[config.mk]
export PLATFORM = asap7
export DESIGN_NAME = branch_predictor
export DESIGN_NICKNAME = d
export VERILOG_FILES = /design/src/rtl/branch_predictor.sv
export SDC_FILE = /design/constraint.sdc
export NUM_CORES = 2
export LEC_CHECK = 0
export ABC_CLOCK_PERIOD_IN_PS = 2760
export BUFFER_PORTS_ARGS = -buffer_cell BUFx3_ASAP7_75t_R
export CAP_MARGIN = 15
export CORE_MARGIN = 1
export CORE_UTILIZATION = 59
export CORNER = WC
export DETAILED_ROUTE_END_ITERATION = 16
export HOLD_SLACK_MARGIN = 12.0
export PLACE_DENSITY = 0.78
export REMOVE_ABC_BUFFERS = 1
export SLEW_MARGIN = 20
export SYNTH_ARGS = -nofsm -noshare
export SYNTH_HDL_FRONTEND = slang
export SYNTH_SLANG_ARGS = --single-unit
[constraint.sdc]
# times in ps, capacitances in fF
create_clock -name clk -period 2760 [get_ports clk]
set_input_delay 276 -clock clk [delete_from_list [all_inputs] [get_ports clk]]
set_output_delay 276 -clock clk [all_outputs]
set_load 5 [all_outputs]
[src/rtl/branch_predictor.sv]
// branch_predictor: fetch-side next-PC prediction from a direct-mapped BTB with 2-bit
// saturating counters, plus EX-side mispredict detection, redirect and table training.
// Ports:
//   clk, rst                 clock (rising edge) and asynchronous active-high reset
//   if_pc                    fetch PC; pred_taken / pred_target are combinational from it
//   ex_valid, ex_pc,         resolved instruction in EX: BrOp, branch-unit decision and
//   ex_br_op, ex_taken,      computed target, plus the prediction that travelled with it
//   ex_target, ex_pred_*
//   mispredict, redirect_pc  combinational flush request and corrected next PC
//   br_count, mp_count       free-running (wrapping) resolved-branch and mispredict counters
module branch_predictor #(
  parameter int IDX_BITS = 6,
  parameter int TAG_BITS = 8
) (
  input  logic        clk,
  input  logic        rst,
  input  logic [31:0] if_pc,
  output logic        pred_taken,
  output logic [31:0] pred_target,
  input  logic        ex_valid,
  input  logic [31:0] ex_pc,
  input  logic [4:0]  ex_br_op,
  input  logic        ex_taken,
  input  logic [31:0] ex_target,
  input  logic        ex_pred_taken,
  input  logic [31:0] ex_pred_target,
  output logic        mispredict,
  output logic [31:0] redirect_pc,
  output logic [31:0] br_count,
  output logic [31:0] mp_count
);

  localparam int ENTRIES = 1 << IDX_BITS;
  localparam int TAG_LO  = IDX_BITS + 2;
  localparam int TAG_HI  = IDX_BITS + TAG_BITS + 1;

  // ---------------------------------------------------------------------------
  // BTB storage. Only valid bits and counters carry reset; tag/target/is_jump
  // are meaningless while the valid bit is clear.
  // ---------------------------------------------------------------------------
  logic [ENTRIES-1:0]  valid_q;
  logic [1:0]          ctr_q [ENTRIES];
  logic [TAG_BITS-1:0] tag_q [ENTRIES];
  logic [31:0]         tgt_q [ENTRIES];
  logic                jmp_q [ENTRIES];

  // ---------------------------------------------------------------------------
  // Fetch-side lookup
  // ---------------------------------------------------------------------------
  logic [IDX_BITS-1:0] if_idx;
  logic [TAG_BITS-1:0] if_tag;
  logic                if_hit;
  logic [31:0]         if_pc_plus4;

  assign if_idx      = if_pc[TAG_LO-1:2];
  assign if_tag      = if_pc[TAG_HI:TAG_LO];
  assign if_hit      = valid_q[if_idx] && (tag_q[if_idx] == if_tag);
  assign if_pc_plus4 = if_pc + 32'd4;

  // A jump entry is always taken; a conditional entry follows the counter MSB.
  assign pred_taken  = if_hit && (jmp_q[if_idx] || ctr_q[if_idx][1]);
  assign pred_target = pred_taken ? tgt_q[if_idx] : if_pc_plus4;

  // ---------------------------------------------------------------------------
  // EX-side resolution
  // ---------------------------------------------------------------------------
  logic [IDX_BITS-1:0] ex_idx;
  logic [TAG_BITS-1:0] ex_tag;
  logic                ex_hit;
  logic                ex_is_jump;
  logic                ex_is_branch;
  logic                ex_is_cond;
  logic                ex_actual;
  logic [31:0]         ex_pc_plus4;
  logic [31:0]         ex_correct;
  logic                ex_dir_wrong;
  logic                ex_tgt_wrong;

  assign ex_idx       = ex_pc[TAG_LO-1:2];
  assign ex_tag       = ex_pc[TAG_HI:TAG_LO];
  assign ex_hit       = valid_q[ex_idx] && (tag_q[ex_idx] == ex_tag);
  assign ex_is_jump   = ex_br_op[4];
  assign ex_is_branch = (ex_br_op[4:3] != 2'b00);
  assign ex_is_cond   = ex_is_branch && !ex_is_jump;
  assign ex_actual    = ex_is_jump || (ex_is_branch && ex_taken);
  assign ex_pc_plus4  = ex_pc + 32'd4;
  assign ex_correct   = ex_actual ? ex_target : ex_pc_plus4;

  // Direction wrong, or direction right (taken) but predicted to the wrong place.
  assign ex_dir_wrong = (ex_pred_taken != ex_actual);
  assign ex_tgt_wrong = ex_actual && (ex_pred_target != ex_target);

  // Suppressed during reset so fetch never sees a redirect while the table clears.
  assign mispredict  = !rst && ex_valid && (ex_dir_wrong || ex_tgt_wrong);
  assign redirect_pc = ex_correct;

  // ---------------------------------------------------------------------------
  // Training: compute the full new entry at ex_idx, write it with one enable.
  // Fields not being changed default to their current contents.
  // ---------------------------------------------------------------------------
  logic                wr_en;
  logic                wr_valid;
  logic [TAG_BITS-1:0] wr_tag;
  logic [31:0]         wr_tgt;
  logic                wr_jmp;
  logic [1:0]          wr_ctr;

  always_comb begin
    wr_en    = 1'b0;
    wr_valid = valid_q[ex_idx];
    wr_tag   = ex_tag;
    wr_tgt   = tgt_q[ex_idx];
    wr_jmp   = jmp_q[ex_idx];
    wr_ctr   = ctr_q[ex_idx];
    if (ex_valid && !rst) begin
      if (ex_is_jump) begin
        wr_en    = 1'b1;
        wr_valid = 1'b1;
        wr_tgt   = ex_target;
        wr_jmp   = 1'b1;
        wr_ctr   = 2'b11;
      end else if (ex_is_cond) begin
        if (ex_hit) begin
          wr_en    = 1'b1;
          wr_valid = 1'b1;
          wr_jmp   = 1'b0;
          if (ex_taken) begin
            wr_tgt = ex_target;
            if (ctr_q[ex_idx] != 2'b11) wr_ctr = ctr_q[ex_idx] + 2'b01;
          end else begin
            if (ctr_q[ex_idx] != 2'b00) wr_ctr = ctr_q[ex_idx] - 2'b01;
          end
        end else if (ex_taken) begin
          // Allocate weakly taken; a not-taken miss leaves the table alone.
          wr_en    = 1'b1;
          wr_valid = 1'b1;
          wr_tgt   = ex_target;
          wr_jmp   = 1'b0;
          wr_ctr   = 2'b10;
        end
      end else if (ex_pred_taken) begin
        // A non-branch predicted taken means a partial-tag alias: drop the entry.
        wr_en    = 1'b1;
        wr_valid = 1'b0;
      end
    end
  end

  always_ff @(posedge clk or posedge rst) begin
    if (rst) begin
      valid_q <= '0;
      for (int i = 0; i < ENTRIES; i++) ctr_q[i] <= 2'b00;
    end else if (wr_en) begin
      valid_q[ex_idx] <= wr_valid;
      ctr_q[ex_idx]   <= wr_ctr;
    end
  end

  // wr_en is already low during reset, so no write can land in these fields.
  always_ff @(posedge clk) begin
    if (wr_en) begin
      tag_q[ex_idx] <= wr_tag;
      tgt_q[ex_idx] <= wr_tgt;
      jmp_q[ex_idx] <= wr_jmp;
    end
  end

  // ---------------------------------------------------------------------------
  // Statistics counters (wrap naturally at 2**32)
  // ---------------------------------------------------------------------------
  logic [31:0] br_cnt_q, br_cnt_d;
  logic [31:0] mp_cnt_q, mp_cnt_d;

  always_comb begin
    br_cnt_d = br_cnt_q;
    mp_cnt_d = mp_cnt_q;
    if (ex_valid && ex_is_branch) br_cnt_d = br_cnt_q + 32'd1;
    if (mispredict)               mp_cnt_d = mp_cnt_q + 32'd1;
  end

  always_ff @(posedge clk or posedge rst) begin
    if (rst) begin
      br_cnt_q <= '0;
      mp_cnt_q <= '0;
    end else begin
      br_cnt_q <= br_cnt_d;
      mp_cnt_q <= mp_cnt_d;
    end
  end

  assign br_count = br_cnt_q;
  assign mp_count = mp_cnt_q;

  // PC bits outside index/tag and the BrOp sub-opcode are not used by prediction.
  logic unused_bits;
  assign unused_bits = ^{if_pc[1:0], if_pc[31:TAG_HI+1],
                         ex_pc[1:0], ex_pc[31:TAG_HI+1], ex_br_op[2:0]};

endmodule

# After elaboration in Yosys (flattened, before gate mapping)
# Memories as Yosys holds them, arrays and structs flattened.
# Cells that the tools add are included.
[op_classes]
n_addsub = 6
n_lt_le_gt_ge = 6
n_eq_ne = 11
muxes = 49
bitwise_logic = 2
reduce_logical = 20
[op_table]
columns = ["op", "n"]
rows = [
  ["2-to-1 mux 32 bit", 6],
  ["bitwise mux 128 bit", 1],
  ["adder 32 x 1 -> 32 bit (second input constant)", 2],
  ["adder 32 x 3 -> 32 bit (second input constant)", 2],
  ["bitwise mux 64 bit", 1],
  ["!= test 32 bit", 1],
  ["2-to-1 mux 2 bit", 13],
  ["binary-select mux 2 bit (select 6 bit)", 2],
  ["2-to-1 mux 1 bit", 22],
  ["equality test 8 bit", 2],
  ["greater-or-equal comparator 7 bit (second input constant)", 2],
  ["< comparator 6 x 7 -> 1 bit (second input constant)", 2],
  ["NOT 6 -> 7 bit", 2],
  ["binary-select mux 1 bit (select 6 bit)", 2],
  ["demux 2 bit (select 6 bit)", 1],
  ["logical AND 1 bit", 11],
  ["AND reduction 4 bit", 2],
  ["< comparator 7 x 1 -> 1 bit (second input constant)", 1],
  ["demux 1 bit (select 6 bit)", 1],
  ["greater-or-equal comparator 6 x 1 -> 1 bit (second input constant)", 1],
  ["!= test 3 bit (second input constant)", 2],
  ["!= test 5 bit (second input constant)", 1],
  ["!= test 4 bit (second input constant)", 1],
  ["nonzero test 2 bit", 2],
  ["other kinds (7)", 11],
]
[totals]
regBits = 256
ramBits = 2624
in_bits = 138
out_inout_bits = 130
mem_count = 3
[mem_list]
columns = ["name", "depth", "width", "rd", "rd_clocked_by_memory_dff", "wr", "line_no", "source"]
rows = [
  ["tgt_q", 64, 32, 1, 0, 1, "44", "logic [31:0] tgt_q [ENTRIES];"],
  ["tag_q", 64, 8, 2, 0, 1, "43", "logic [TAG_BITS-1:0] tag_q [ENTRIES];"],
  ["jmp_q", 64, 1, 1, 0, 1, "45", "logic jmp_q [ENTRIES];"],
]

# Depth between registers and ports, before layout
[logic_depth]
word_depth = 12
mapped_depth = 18

# Least setup slack after synthesis
# No wires, ideal clock.
[synth_path]
path_type = "input port to flip-flop"
startpoint = "in rst"
endpoint = "reg mp_cnt_q[31], in the netlist mp_count[31]"
setup_ps = 34.7
arrival_time_ps = 2303.1
required_time_ps = 2725.3
slack_ps = 422.2
path_stages = 11
path_buffers = 0
cell_sequence = "INVx1 > AND2x2 > OA21x2 > INVx1 > AO211x2 > OR5x1 > OR5x1 > OR5x1 > OR3x1 > OR4x1 > XNOR2x2"
[synth_between]
elab_chain_len = 3
[synth_rtl]
columns = ["element", "line_no", "source"]
rows = [
  ["start, declared", "16", "input logic rst,"],
  ["logical NOT 1 bit (no line)", "n/a", ""],
  ["logical AND 1 bit (2 in a row)", "94", "assign mispredict = !rst && ex_valid && (ex_dir_wrong || ex_tgt_wrong);"],
  ["end signal, assigned", "187", "mp_cnt_q <= mp_cnt_d;"],
  ["end, declared", "172", "logic [31:0] mp_cnt_q, mp_cnt_d;"],
]
# Every way passes these cells.
# A chain may end at the register's enable or synchronous reset.

# Final worst setup path
[layout_path]
startpoint = "in if_pc[3]"
endpoint = "out pred_target[3]"
[layout_between]
elab_chain_len = 7
elab_cells_between_ends = 15
cone_classes = "add/sub (1); eq/ne (1); mux (6); bitwise (1); reduce/logical (3); memory (3)"
[layout_rtl]
columns = ["element", "line_no", "source"]
rows = [
  ["start, declared", "17", "input logic [31:0] if_pc,"],
  ["parallel branches: the longest is 6 deep, another holds memory (64 x 8 bit)", "n/a", ""],
  ["2-to-1 mux 32 bit *", "62", "assign pred_target = pred_taken ? tgt_q[if_idx] : if_pc_plus4;"],
  ["end, declared", "19", "output logic [31:0] pred_target,"],
]
# Mark *: on every way between the ends. The select of a mux whose other input is x is not followed.

==> metrics.txt <==
H-tree levels 4; Hold Path Class flop to flop; CP startpoint kind input pin; placed cell count 16770; Initial Util 0.5915; row count 221; sequential area share after synthesis 0.4090; CP endpoint kind output pin; slowest stage cell on the critical path BUFx5; nets@finish 16440; R2R cell count 13; Pre-Repair DR Iteration Count 6; worst-path fanout max 83; vias in the first global route 132300; Crit path depth 17; Fin. Hold Viols 0; syn_area_per_cell 0.1251 um2; postcts setup bufs 0; synth unique cells 50; Final Slew Violations 0; Port Buffers 264; CTS tree built; fraction of layout cells with a size suffix above 1 0.2343; status complete, no violations; Placeable Area 0.003564 mm2; Setup Skew 22.39 ps; Crit Path Class input pin to output pin; fin util 0.6100; Ys Warns 1; synthesis-to-finish area growth 3.114%; VDD IR max 0.001120 V; Tmin final 1878 ps; largest net degree at the start of global routing 86; CP bufs+invs 6; Antenna Nets Post-Route 0; Hold-fix buffers, CTS 0; Sink Count 2880; PD cells 1152 mW/mm2; Max Cap Violations 0; DR vias 158400; r2r setup slk 1632 ps; Root Buffer BUFx16f; ant diodes 0; die area 0.003816 mm2; final setup violation count 0; Min Hold Slack 77.21 ps; FF+latch count, synth 2880; Crit. Startpoint if_pc[3]; Rel. slew slack 0.06955; Crit path top cell by count OA211x2; CTS buffer count 165; Via density 9.266; leak pwr 25970 nW; Worst-Margin Slew 297.7 ps; RePlAce Congestion 0.6419; part of the cycle the worst path needs 0.6804; Non-Filler Instances 17090; hpwl dp 38.27 mm; Clock Latency Late Sink 179 ps; Synth Instances 16850; FF-to-FF Start tag_q[63][6]; Tot GR Track Use 0.1825; worst setup margin 882.0 ps; Pwr Total 2.505 mW; slowest stage delay, CP 122 ps; Achievable Freq 532.5 MHz; critical path endpoint pred_target[3]; first-pass GRT wire length 84.87 mm; Worst Path Required 2484 ps; Iter 0 DRT Violations 4507; CP delay by family, top buffers and inverters; height of the chip 61.77 um; CTS Buffer Depth 4; drt drc 0; Die X 61.77 um; gr ovfl total 0; DR WL/cell 3.570 um; pre-CTS WS 916.0 ps; DRT Wirelength 61.03 mm; cell area after synthesis 0.002108 mm2; crit path cell chain BUFx12, BUFx5, BUFx5, BUFx6f, NAND2x1, OA211x2, OR3x1, OA211x2, AO21x1, OA211x2, NOR2x1, XNOR2x2, OR5x1, OR2x2, INVx2, OA31x2, BUFx3; post-CTS sizing 0; RSZ-0062 raised after global routing no; io pins 268; r2r endpoint tgt_q[46][25]; Arr. time, crit path 1602 ps; Clk pin slew, worst setup/hold paths 23 ps
==> synth_stat cells, drive strengths merged <==
library cell	n	area, um2
AO21	2803	245.2
DFFHQN	2624	765.2
NOR2	1744	152.6
BUF	1665	124.2
NAND2	1491	130.6
INV	1288	56.38
OA211	1194	139.3
OR3	672	58.79
AND3	659	57.65
AND2	596	52.43
OA21	552	56.34
DFFASRHQN	256	97.04
AOI21	194	22.63
OAI21	168	19.60
AND4	158	16.13
OR2	111	9.710
OA22	105	15.31
XNOR2	104	16.68
OA222	98	17.15
OR4	47	4.797
OAI22	46	6.707
AOI211	44	7.698
AO221	43	6.269
XOR2	30	4.811
AO32	25	2.916
OR5	19	2.216
AOI22	18	2.624
AO222	15	2.624
AND5	13	1.516
AO22	12	1.575
OA31	11	2.406
AOI221	9	1.837
NAND3	9	1.575
NOR3	8	1.283
AO31	7	1.633
OA33	7	1.021
AO211	4	0.9331
OA221	2	0.4666
AO33	1	0.1458
MAJ	1	0.1312
TIEHI	1	0.04374
==> worst min path at each step <==
stage / cells after the start / slack, ps / startpoint / end
after floorplan: 1 / 73 / jmp_q[5] / jmp_q[5]
after global placement: 1 / 77 / jmp_q[31] / jmp_q[31]
after detailed placement: 1 / 77 / jmp_q[17] / jmp_q[17]
after CTS: 1 / 77 / jmp_q[17] / jmp_q[17]
after global routing: 1 / 80 / jmp_q[24] / jmp_q[24]
final: 1 / 77 / jmp_q[17] / jmp_q[17]
==> report_power, final <==
part           internal [mW]  switching, mW  total (mW)  leakage [nW]
logic                  0.206          0.199       0.420         15000
clock network          0.554          0.356       0.912          1970
registers               1.10         0.0647        1.17          9010
total                   1.86          0.620        2.50         26000
==> stage by stage <==
stage	instance area [um2]	TNS [ps]
final	2174	0
after global routing	2174	0
after CTS	2168	0
after detailed placement	2077	0
after global placement	2075	0
after floorplan	1995	-45539
==> layout make-up <==
type | count | area [um2]
Clock buffer | 261 | 86.96
Sequential cell | 2880 | 862.2
Multi-Input combinational cell | 11020 | 1065
Fill cell | 18270 | 1390
Inverter | 1288 | 56.80
Tap cell | 665 | 19.39
Timing Repair Buffer | 690 | 67.91
Clock inverter | 34 | 3.878
Tie cell | 256 | 11.20
==> per-layer routing <==
layer  vias to the layer above  track usage  wire length (um)
M3                       15210       0.3636             28430
M4                        1920      0.06455             11030
M5                         131      0.05976              3286
M1                       55550            -                 -
M2                       85580       0.4077             18090
M6                          10     0.001499               158
M7                           -    0.0004881                31
==> cells by family after synthesis <==
family | Yosys count | synth area share
AND/OR/NAND/NOR | 5527 | 0.2321
flip-flops | 2880 | 0.4090
AO/OA/AOI/OAI | 5358 | 0.2630
adder cells (fa/ha/maj) | 1 | 0.00006225
other | 1 | 0.00002075
buffers and inverters | 2953 | 0.08564
XOR/XNOR | 134 | 0.01019
==> flip-flops by register name (all words and copies together) (netlist names) <==
signal	cells
tgt_q	2048
valid_q	64
br_count	32
jmp_q	64
tag_q	512
mp_count	32
ctr_q	128
==> cells in the final DEF (no fill, tap or decap), types with 39 or more instances in the layout <==
cell type and count:
BUFx4f 39, DFFHQNx1 2624, OA21x2 552, OR4x1 47, INVx1 1274, BUFx6f 39
AND2x2 591, NOR2x1 1743, OA211x2 1194, BUFx24 161, BUFx2 175, AND3x1 659
TIEHIx1 256, OR2x2 111, OR3x1 672, BUFx5 122, AO21x1 2798, AND4x1 158
AOI211x1 44, OAI21x1 168, OA222x2 98, BUFx10 42, AO221x1 42, OA22x2 105
OAI22x1 46, XNOR2x2 104, AOI21x1 194, DFFASRHQNx1 256, NAND2x1 1488, BUFx3 342
Power figures use the tool's default switching activity.
